**src/rtl/outport_out_interface_buf.sv**
```systemverilog
// Transmit-side buffer for a router output port: a circular flit FIFO that
// launches one flit per cycle onto the link under downstream backpressure.
module outport_out_interface_buf #(
  parameter int flit_size                  = 2,
  parameter int phit_size                  = 16,
  parameter int buf_size                   = 10,
  parameter int floorplusone_log2_buf_size = 4
) (
  input  logic                                  clk,
  input  logic                                  reset,
  input  logic [flit_size*phit_size-1:0]        indata,
  input  logic                                  in_new,
  input  logic                                  in_head,
  input  logic                                  in_tail,
  input  logic                                  ds_pre_full,
  input  logic                                  ds_full,
  output logic [flit_size*phit_size-1:0]        outdata,
  output logic                                  out_new,
  output logic                                  out_valid,
  output logic                                  out_head,
  output logic                                  out_tail,
  output logic                                  pre_full,
  output logic                                  full,
  output logic                                  empty,
  output logic [floorplusone_log2_buf_size-1:0] count,
  output logic                                  overflow,
  output logic                                  frame_err
);
  localparam int W  = flit_size * phit_size;
  localparam int PW = floorplusone_log2_buf_size;
  localparam logic [PW-1:0] C_BUF  = PW'(buf_size);
  localparam logic [PW-1:0] C_LAST = PW'(buf_size - 1);
  localparam logic [PW-1:0] C_M2   = PW'(buf_size - 2);

  typedef enum logic {S_IDLE, S_PKT} state_t;

  logic [W-1:0]  r_data [buf_size];
  logic [1:0]    r_type [buf_size];   // bit0 = head, bit1 = tail
  logic [PW-1:0] r_hd, r_tl, r_cnt;
  logic          r_full, r_empty, r_ovf, r_ferr;
  logic [W-1:0]  r_odata;
  logic          r_onew, r_ohead, r_otail;
  state_t        r_st, w_st_nxt;

  logic          w_pop, w_wr, w_ferr_set;
  logic [1:0]    w_hd_type;
  logic [PW-1:0] w_cnt_nxt;

  function automatic logic [PW-1:0] ptr_inc(input logic [PW-1:0] p);
    return (p == C_LAST) ? '0 : p + 1'b1;
  endfunction

  // Launch only from registered state; a flit written this edge waits a cycle.
  assign w_pop     = !r_empty && !ds_pre_full && !ds_full;
  assign w_wr      = in_new && ((r_cnt != C_BUF) || w_pop);
  assign w_hd_type = r_type[r_hd];

  always_comb begin
    w_cnt_nxt = r_cnt;
    case ({w_wr, w_pop})
      2'b10:   w_cnt_nxt = r_cnt + 1'b1;
      2'b01:   w_cnt_nxt = r_cnt - 1'b1;
      default: w_cnt_nxt = r_cnt;
    endcase
  end

  always_ff @(posedge clk)
    if (w_wr) r_data[r_tl] <= indata;

  always_ff @(posedge clk) begin
    if (reset) begin
      for (int i = 0; i < buf_size; i++) r_type[i] <= 2'b00;
      r_hd    <= '0;
      r_tl    <= '0;
      r_cnt   <= '0;
      r_full  <= 1'b0;
      r_empty <= 1'b1;
      r_ovf   <= 1'b0;
      r_ferr  <= 1'b0;
      r_odata <= '0;
      r_onew  <= 1'b0;
      r_ohead <= 1'b0;
      r_otail <= 1'b0;
    end else begin
      if (w_wr) begin
        r_type[r_tl] <= {in_tail, in_head};
        r_tl         <= ptr_inc(r_tl);
      end
      if (in_new && !w_wr) r_ovf <= 1'b1;
      if (w_ferr_set)      r_ferr <= 1'b1;
      r_onew <= w_pop;
      if (w_pop) begin
        r_odata <= r_data[r_hd];
        r_ohead <= w_hd_type[0];
        r_otail <= w_hd_type[1];
        r_hd    <= ptr_inc(r_hd);
      end
      r_cnt   <= w_cnt_nxt;
      r_full  <= (w_cnt_nxt == C_BUF);
      r_empty <= (w_cnt_nxt == '0);
    end
  end

  // Framing FSM: advances only on launched flits.
  always_ff @(posedge clk) begin
    if (reset) r_st <= S_IDLE;
    else       r_st <= w_st_nxt;
  end

  always_comb begin
    w_st_nxt = r_st;
    if (w_pop) begin
      case (r_st)
        S_IDLE:  if (w_hd_type[0] && !w_hd_type[1]) w_st_nxt = S_PKT;
        S_PKT:   if (w_hd_type[1]) w_st_nxt = S_IDLE;
        default: w_st_nxt = S_IDLE;
      endcase
    end
  end

  always_comb begin
    w_ferr_set = 1'b0;
    if (w_pop)
      w_ferr_set = (r_st == S_IDLE) ? !w_hd_type[0] : w_hd_type[0];
  end

  assign pre_full  = (r_cnt >= C_LAST) || ((r_cnt == C_M2) && in_new);
  assign outdata   = r_odata;
  assign out_new   = r_onew;
  assign out_valid = r_onew;
  assign out_head  = r_ohead;
  assign out_tail  = r_otail;
  assign full      = r_full;
  assign empty     = r_empty;
  assign count     = r_cnt;
  assign overflow  = r_ovf;
  assign frame_err = r_ferr;
endmodule

```
**config.mk**
```make
export PLATFORM = asap7
export DESIGN_NAME = outport_out_interface_buf
export DESIGN_NICKNAME = d
export VERILOG_FILES = /design/src/rtl/outport_out_interface_buf.sv
export SDC_FILE = /design/constraint.sdc
export NUM_CORES = 1
export LEC_CHECK = 0
export ABC_AREA = 0
export BUFFER_PORTS_ARGS = -buffer_cell BUFx2_ASAP7_75t_R
export CAP_MARGIN = 20
export CORE_ASPECT_RATIO = 0.7
export CORE_UTILIZATION = 56
export CORNER = TC
export DETAILED_ROUTE_END_ITERATION = 16
export PLACE_DENSITY = 0.82
export SYNTH_ARGS = -nofsm -noshare
export SYNTH_HDL_FRONTEND = slang
export SYNTH_SLANG_ARGS = --single-unit
```
**constraint.sdc**
```tcl
# times in ps, capacitances in fF
create_clock -name clk -period 290 [get_ports clk]
set_input_delay 0 -clock clk [delete_from_list [all_inputs] [get_ports clk]]
set_output_delay 0 -clock clk [all_outputs]
set_load 5 [all_outputs]
```
==> results of run 1 <==
==> metal layers <==
| metal | share of wire [%] | wire (um) | vias to the layer above | track usage (%) |
|---|---|---|---|---|
| M4 | 13 | 757 | 120 | 1.62 |
| M6 | 0.034 | 2 | 0 | 0 |
| M7 | 0 | 0 | - | 0 |
| M5 | 1.9 | 113 | 2 | 1.40 |
| M1 | - | - | 7612 | - |
| M3 | 48 | 2830 | 1403 | 22.1 |
| M2 | 38 | 2250 | 10700 | 29.0 |
==> per-stage QoR <==
step | hold WS [ps] | cell area (um2) | total power [uW] | setup WS [ps] | std cells
after floorplan | 10.8 | 277 | 3220 | -41.4 | 2184
after global placement | 35.8 | 283 | 3330 | -12.1 | 2338
after detailed placement | 36.3 | 283 | 3350 | -17.5 | 2338
after CTS | 3.30 | 307 | 4650 | -12.9 | 2540
after global routing | 4.61 | 319 | 4810 | -27.2 | 2580
final | 6.58 | 319 | 4710 | -17.4 | 2580
==> worst paths after layout <==
path | from | end | slack, ps | cells after the start
worst max-delay path | empty | empty | -17 | 9
worst min-delay path | in_head | r_type[11][0] | 7 | 6
worst min register to register | r_data[5][6] | r_data[5][6] | 66 | 2
worst max register to register | empty | empty | -17 | 9
==> cell usage after synthesis, drive strengths merged <==
cell type	n	area share, %
INV	203	3.2
AND5	1	0.042
OA21	222	8.2
OR3	74	2.3
OR5	5	0.21
DFFHQN	408	43
OR2	2	0.063
AO32	6	0.25
OA211	149	6.3
FA	1	0.074
XNOR2	5	0.29
AO31	1	0.084
XOR2	1	0.058
AOI211	3	0.19
OAI21	39	1.6
OA33	2	0.11
AOI221	2	0.15
AO211	1	0.084
NOR3	9	0.52
OR4	8	0.30
NAND3	2	0.12
AOI21	5	0.21
AND4	11	0.41
BUF	203	6.2
OA31	1	0.079
AND3	45	1.4
AND2	43	1.4
NOR2	199	6.3
NAND2	294	9.3
AO221	1	0.053
AO21	238	7.5
==> cell usage in the layout, fill, tap and decap left out, types with 43 or more instances in the layout <==
cell      netlist  final
DFFHQNx1      408    405
BUFx2         148    239
AO21x1        238    238
NAND2x1       294    234
OA21x2        222    222
NOR2x1        199    198
INVx1         202    198
OA211x2       149    149
OR3x1          74     73
NAND2x2         0     60
BUFx6f          8     56
BUFx3          38     56
AND3x1         45     45
AND2x2         43     43
==> layout make-up <==
class	count	area (um2)
Timing Repair Buffer	389	39.5
Clock buffer	35	9.75
Clock inverter	4	0.656
Fill cell	2242	168
Tap cell	171	4.99
Sequential cell	408	119
Inverter	203	8.95
Multi-Input combinational cell	1370	136
==> worst reg2reg max path, delay by kind of cell, from the launching register on <==
kind | cells | stage delay, ps
buf+inv | 2 | 29
fa+ha+maj | 1 | 26
compound gates | 2 | 42
flops | 1 | 62
simple gates | 3 | 92
xor+xnor | 1 | 44
==> what timing repair did <==
action,CTS,global route
pin swaps,11,14
hold buffers,153,0
setup buffers,4,21
cloned,6,21
hold endpoints to repair,371,0
gates resized for setup,29,136
endpoints found under the setup margin,176,253
==> registers in the layout, summed over array words and instances (netlist names), 4 cells and up, named ones only <==
| name | flops |
|---|---|
| count | 4 |
| outdata | 32 |
| r_data | 320 |
| r_hd | 4 |
| r_tl | 4 |
| r_type | 32 |
==> kinds of logic (layout without fill, tap and decap cells) <==
group / Yosys count / count (layout) / synth area share (%)
AO/OA/AOI/OAI: 670 / 670 / 24.8
AND/OR/NAND/NOR: 693 / 693 / 22.4
buffers and inverters: 406 / 631 / 9.38
adder cells (fa/ha/maj): 1 / 1 / 0.0738
XOR/XNOR: 6 / 6 / 0.348
flip-flops: 408 / 408 / 43.0
==> power groups by stage <==
stage	Sequential [uW]	Combinational [uW]	Clock, uW
after floorplan	2350	877	0
after global placement	2360	966	0
after detailed placement	2360	982	0
after CTS	2310	1030	1310
after global routing	2330	1120	1360
final	2320	1070	1310
==> results_dict.tcl, run 1 <==
set metrics [dict create \
    cp.required_ps 370 \
    wl_per_cell_um 2.31 \
    drtIter0Drc 444 \
    portBuffers 83 \
    grt_pass1_wl_mm 8.85 \
    clkLatencyLatePin_ps 96 \
    setup_tns_ps -548 \
    syn_area_um2 277 \
    drtPass1Iterations 4 \
    std_cell_rows 68 \
    path_buf_inv 2 \
    p_int_uw 3460 \
    maxSlewHeadroom_pct 64.5 \
    peakVddDrop_mv 7.39 \
    p_switching_uw 1250 \
    track_usage_pct 11.2 \
    vias_per_cell 7.68 \
    cts_tree "done" \
    numCtsBuffers 22 \
    wl_mm 5.95 \
    ios 84 \
    slowest_delay_ps 62 \
    hold_viol 0 \
    cp_top_family "simple AND/OR/NAND/NOR gates" \
    cellLeakagePower_uw 0.332 \
    fin_nets 2434 \
    critPathArrivalTime_ps 388 \
    report.final.slew_viol_count 0 \
    setup.worst_path.class "flip-flop to flip-flop" \
    p_comb_share_pct 22.8 \
    ys_seq_area_share_pct 43.0 \
    setup_viol 73 \
    cts.htree.levels 1 \
    antenna_cells 0 \
    grt_pass1_vias 17500 \
    antenna_left 0 \
    netlist_instances 2184 \
    final_core_util_pct 65.4 \
    via_count 19800 \
    fp.dieW_um 28.6 \
    finClkSkew_ps 10.7 \
    seq_power_share_pct 49.3 \
    switching_share_pct 26.5 \
    worst_slack_ps -17.4 \
    cap_violations 0 \
    critPathMaxFanout 4 \
    area_growth_pct 15.1 \
    dp_hpwl_mm 3.48 \
    worstMarginPinSlew_ps 114 \
    core_area_um2 487 \
    syn_area_per_cell_um2 0.127 \
    dieHeight_um 20.6 \
    syn_nets 2224 \
    synth.distinct_cells 37 \
    rsz0062_at_grt "true" \
    die-area_um2 588 \
    worst_path_max_delay_cell "DFFHQNx1" \
    path_common_cell "INVx2" \
    root_buffer "BUFx8" \
    p_clk_share_pct 27.9 \
    ys_seq_elements 408 \
    outcome "finished with violations" \
    fmax_mhz 3250 \
    hold_class "primary input to flip-flop" \
    period_minus_slack_ps 307 \
    cts_buffer_depth 3 \
    yosysWarnings 1 \
    finalCritPeriodShare_pct 106 \
    overflow 0 \
    cts.sinks 408 \
    drc_errors 0 \
    cts.clk_slew.worst_paths_ps 18 \
    cp_cell_sequence "INVx2, OR4x1, INVx2, FAx1, XOR2x2, AND4x1, OA21x2, NOR3x1, AOI211x1" \
    drive_above_1_share_pct 38.7 \
    cellPowerDensity_nw_per_um2 14800 \
    gp_congestion 0.575 \
    grt_max_degree 82 \
    start_util_pct 56.8 \
    cp-start-kind "flip-flop" \
    violations "negative setup slack" \
    endpoint_kind "flip-flop" \
]
No activity file was read; power rests on OpenSTA's default activity.
==> run 2: changes to the inputs <==
--- a/config.mk
+++ b/config.mk
@@ -13,6 +13,7 @@
 export CORNER = TC
 export DETAILED_ROUTE_END_ITERATION = 16
 export PLACE_DENSITY = 0.82
+export SKIP_LAST_GASP = 1
 export SYNTH_ARGS = -nofsm -noshare
 export SYNTH_HDL_FRONTEND = slang
 export SYNTH_SLANG_ARGS = --single-unit
==> results_dict.tcl, run 2 (same netlist as run 1, synthesis figures left out) <==
set metrics [dict create \
    multi_input_area_um2 136 \
    stdcell_count 2580 \
    critPathArrivalTime_ps 388 \
    report.final.slew_viol_count 0 \
    largest_register "r_data" \
    finalPower_uw 4710 \
    fp.dieW_um 28.6 \
    worstMarginPinSlew_ps 122 \
    cts.sinks 408 \
    antenna_left 0 \
    grt_pass1_vias 17400 \
    die-area_um2 588 \
    largest_reg_flops 320 \
    start_util_pct 56.8 \
    ios 84 \
    cts.htree.levels 1 \
    cellLeakagePower_uw 0.331 \
    fillers 2260 \
    r2r_setup_slack_ps -17 \
    dp_hpwl_mm 3.48 \
    root_buffer "BUFx8" \
    final_cell_mix "DFFHQNx1, BUFx2, AO21x1" \
    critPathMaxFanout 4 \
    overflow 0 \
    cts.clk_slew.worst_paths_ps 18 \
    area_growth_pct 15.0 \
    cp.required_ps 371 \
    r2r_end "empty" \
    vias_per_cell 7.68 \
    peakVddDrop_mv 7.36 \
    finClkSkew_ps 10.5 \
    std_cell_rows 68 \
    hold_viol 0 \
    period_minus_slack_ps 307 \
    drive_above_1_share_pct 38.6 \
    rsz0062_at_grt "true" \
    track_usage_pct 11.2 \
    cap_violations 0 \
    fmax_mhz 3250 \
    holdWs_ps 6.75 \
    worst_slack_ps -17.3 \
    gp_congestion 0.575 \
    dieHeight_um 20.6 \
    cts_tree "done" \
    portBuffers 83 \
    via_count 19800 \
    clkLatencyLatePin_ps 96 \
    wl_mm 5.94 \
    endpoint_kind "flip-flop" \
    r2r-start "empty" \
    final_core_util_pct 65.3 \
    drc_errors 0 \
    numCtsBuffers 22 \
    hold_class "primary input to flip-flop" \
    layout_commonest_cell "DFFHQNx1" \
    setup_viol 79 \
    setup_tns_ps -564 \
    regArea_um2 119 \
    cp-start-kind "flip-flop" \
    finalCritPeriodShare_pct 106 \
    cts_buffer_depth 3 \
    dp.cells 2338 \
    violations "negative setup slack" \
    endpoint "empty" \
    antenna_cells 0 \
    maxSlewHeadroom_pct 61.7 \
    crit_path_start "empty" \
    core_area_um2 487 \
    drtIter0Drc 457 \
    drtPass1Iterations 6 \
    outcome "finished with violations" \
    cellPowerDensity_nw_per_um2 14800 \
    fin_nets 2434 \
    reg2reg_depth 9 \
    wl_per_cell_um 2.30 \
    setup.worst_path.class "flip-flop to flip-flop" \
    grt_max_degree 82 \
    grt_pass1_wl_mm 8.85 \
]
## run 2: cell count changes in the layout (fill, tap and decap cells not counted)
cell,before,now
NOR2x2,1,0
BUFx12f,24,23
BUFx6f,56,53
NOR2x1,198,199
BUFx3,56,60
## run 2: power by group
part           switching [uW]  total (uW)  internal, uW
combinational             444        1070           627
clock                     595        1320           722
sequential                211        2320          2110
total                    1250        4710          3460
## run 2: stage by stage
step / instance area, um2 / setup slack [ps]
after floorplan: 277 / -41.4
after global placement: 283 / -12.1
after detailed placement: 283 / -17.5
after CTS: 307 / -12.9
after global routing: 318 / -27.2
final: 318 / -17.3
## run 2: cell type report
cell class / instances / share of cell area [%]
multi-input cells: 1370 / 42.6
inverters: 203 / 2.81
clock inverters: 4 / 0.206
well taps: 171 / 1.57
flip-flops and latches: 408 / 37.4
clock buffers: 35 / 3.07
repair buffers: 389 / 12.3
## run 2: timing repair
action / CTS / global route
setup buffers: 4 / 21
pin swaps: 7 / 14
setup endpoints to repair: 176 / 253
hold buffers: 153 / 0
gates cloned: 6 / 21
endpoints found under the hold margin: 371 / 0
resized for setup: 29 / 127
## run 2: worst max-delay path, cell delays in order (launching register included)
cell and delay, ps:
DFFHQNx1 63, INVx2 12, OR4x1 45, INVx2 16, FAx1 25, XOR2x2 44
AND4x1 30, OA21x2 24, NOR3x1 16, AOI211x1 18
## run 2: routing by layer
layer	wire length (um)	vias to the layer above	GRT usage, %
M5	113	0	1.40
M1	-	7612	-
M2	2240	10700	29.0
M7	0	-	0
M6	0	0	0
M4	760	114	1.62
M3	2830	1384	22.1
## run 2: how the worst min path moves through the flow
stage                 start       endpoint  slack (ps)  cells past startpoint
global placement    in_head  r_type[10][0]          36                      2
floorplan           in_head  r_type[10][0]          11                      1
finish              in_head  r_type[10][0]           7                      6
detailed placement  in_head  r_type[10][0]          36                      2
global route        in_head  r_type[10][0]           5                      6
CTS                 in_head  r_type[10][0]           3                      6
==> run 3: changes to the inputs <==
--- a/config.mk
+++ b/config.mk
@@ -13,6 +13,7 @@
 export CORNER = TC
 export DETAILED_ROUTE_END_ITERATION = 16
 export PLACE_DENSITY = 0.82
+export REMOVE_ABC_BUFFERS = 1
 export SKIP_LAST_GASP = 1
 export SYNTH_ARGS = -nofsm -noshare
 export SYNTH_HDL_FRONTEND = slang
==> results_dict.tcl, run 3 (same netlist as run 1, synthesis figures left out) <==
set metrics [dict create \
    switching_share_pct 26.7 \
    layout_commonest_cell "DFFHQNx1" \
    hold_viol 0 \
    antenna_cells 0 \
    fin_nets 2407 \
    root_buffer "BUFx8" \
    wl_per_cell_um 2.28 \
    vias_per_cell 7.74 \
    die-area_um2 588 \
    m3_length_mm 2.71 \
    seq_power_share_pct 50.2 \
    antenna_left 0 \
    cellPowerDensity_nw_per_um2 14700 \
    wl_mm 5.83 \
    largest_register "r_data" \
    via_count 19700 \
    dieHeight_um 20.6 \
    fillers 2220 \
    cp_top_family "simple AND/OR/NAND/NOR gates" \
    endpoint_kind "flip-flop" \
    slowest_delay_ps 69 \
    gp_congestion 0.556 \
    std_cell_rows 68 \
    setup_tns_ps -1989 \
    cp.required_ps 367 \
    cts.htree.levels 1 \
    period_minus_slack_ps 310 \
    p_comb_share_pct 23.3 \
    regArea_um2 119 \
    portBuffers 83 \
    p_clk_share_pct 26.5 \
    report.final.slew_viol_count 0 \
    cellLeakagePower_uw 0.324 \
    p_int_uw 3390 \
    hold_class "primary input to flip-flop" \
    worstMarginPinSlew_ps 176 \
    cts.clk_slew.worst_paths_ps 21 \
    start_util_pct 56.8 \
    path_buf_inv 2 \
    postPlaceCellArea_um2 282 \
    critPathMaxFanout 31 \
    grt_pass1_wl_mm 8.56 \
    critPathArrivalTime_ps 386 \
    maxSlewHeadroom_pct 45.0 \
    worst_path_max_delay_cell "OR4x1" \
    drtIter0Drc 474 \
    cts_buffer_depth 3 \
    fp.dieW_um 28.6 \
    final_cell_mix "DFFHQNx1, NAND2x1, AO21x1" \
    worst_slack_ps -19.7 \
    clkLatencyLatePin_ps 95 \
    final_area_um2 315 \
    numCtsBuffers 21 \
    drive_above_1_share_pct 37.3 \
    cap_violations 0 \
    dp_hpwl_mm 3.36 \
    rsz0062_at_grt "true" \
    cts.sinks 408 \
    p_switching_uw 1240 \
    wl_m4_um 768 \
    cts_tree "done" \
    setup.worst_path.class "flip-flop to flip-flop" \
    grt_max_degree 45 \
    largest_reg_flops 320 \
    cp_cell_sequence "BUFx6f, AOI211x1, OR4x1, BUFx10, NAND2x1, OA21x2" \
    violations "negative setup slack" \
    fmax_mhz 3230 \
    cp-start-kind "flip-flop" \
    peakVddDrop_mv 5.95 \
    setup_viol 236 \
    final_core_util_pct 64.6 \
    grt_pass1_vias 17300 \
    drc_errors 0 \
    finalCritPeriodShare_pct 107 \
    overflow 0 \
    area_growth_pct 13.7 \
    wl_m2_mm 2.23 \
    outcome "finished with violations" \
    drtPass1Iterations 4 \
    multi_input_area_um2 135 \
    track_usage_pct 10.7 \
    finClkSkew_ps 10.0 \
    core_area_um2 487 \
    ios 84 \
]
==> run 3: power by group through the flow <==
stage / clock (uW) / combinational (uW) / sequential [uW]
6_report: 1230 / 1080 / 2320
5_1_grt: 1270 / 1130 / 2330
4_1_cts: 1230 / 1020 / 2310
3_5_place_dp: 0 / 978 / 2360
3_3_place_gp: 0 / 963 / 2360
2_1_floorplan: 0 / 837 / 2380
==> run 3: repair_timing <==
action                     in CTS  in global routing
setup buffers                   1                 27
cloned                          1                 23
setup endpoints to repair     153                328
gates resized for setup        13                127
hold buffers                  149                  0
hold endpoints to repair      370                  0
pin swaps                       6                 13
==> run 3: layout make-up <==
| type | count | area share (%) |
|---|---|---|
| sequential | 408 | 37.9 |
| clock inverter | 4 | 0.139 |
| tap | 171 | 1.59 |
| inverter | 203 | 2.84 |
| timing repair buffer | 363 | 12.0 |
| clock buffer | 33 | 2.82 |
| multi-input combinational | 1370 | 42.8 |
==> run 3: path summary, 6_finish.rpt <==
| check | cells after the start | to | from | slack (ps) |
|---|---|---|---|---|
| worst max-delay path | 6 | r_data[7][23] | empty | -20 |
| worst min-delay path | 6 | r_data[0][17] | indata[17] | 7 |
| worst max register to register | 6 | r_data[7][23] | empty | -20 |
| worst min register to register | 2 | frame_err | frame_err | 64 |
==> run 3: worst reg2reg max path: cells and delay by family, from the launching register on <==
family / cells / stage delay (ps)
simple gates: 2 / 103
compound gates: 2 / 62
flops: 1 / 61
buf+inv: 2 / 68
==> run 3: routing by layer <==
metal | share of wire [%] | global-route usage (%)
M7 | 0 | 0
M6 | 0.051 | 0
M5 | 1.9 | 1.53
M4 | 13 | 1.85
M3 | 46 | 20.8
M2 | 38 | 27.8
==> run 3: through the flow <==
stage	std cells	setup slack (ps)	hold WS (ps)	power [uW]
floorplan	1981	-1268	-5.29	3220
global placement	2317	-11.9	37.2	3320
detailed placement	2317	-16.8	37.3	3340
CTS	2505	-14.1	5.20	4560
global route	2552	-31.2	5.97	4730
finish	2552	-19.7	6.77	4630
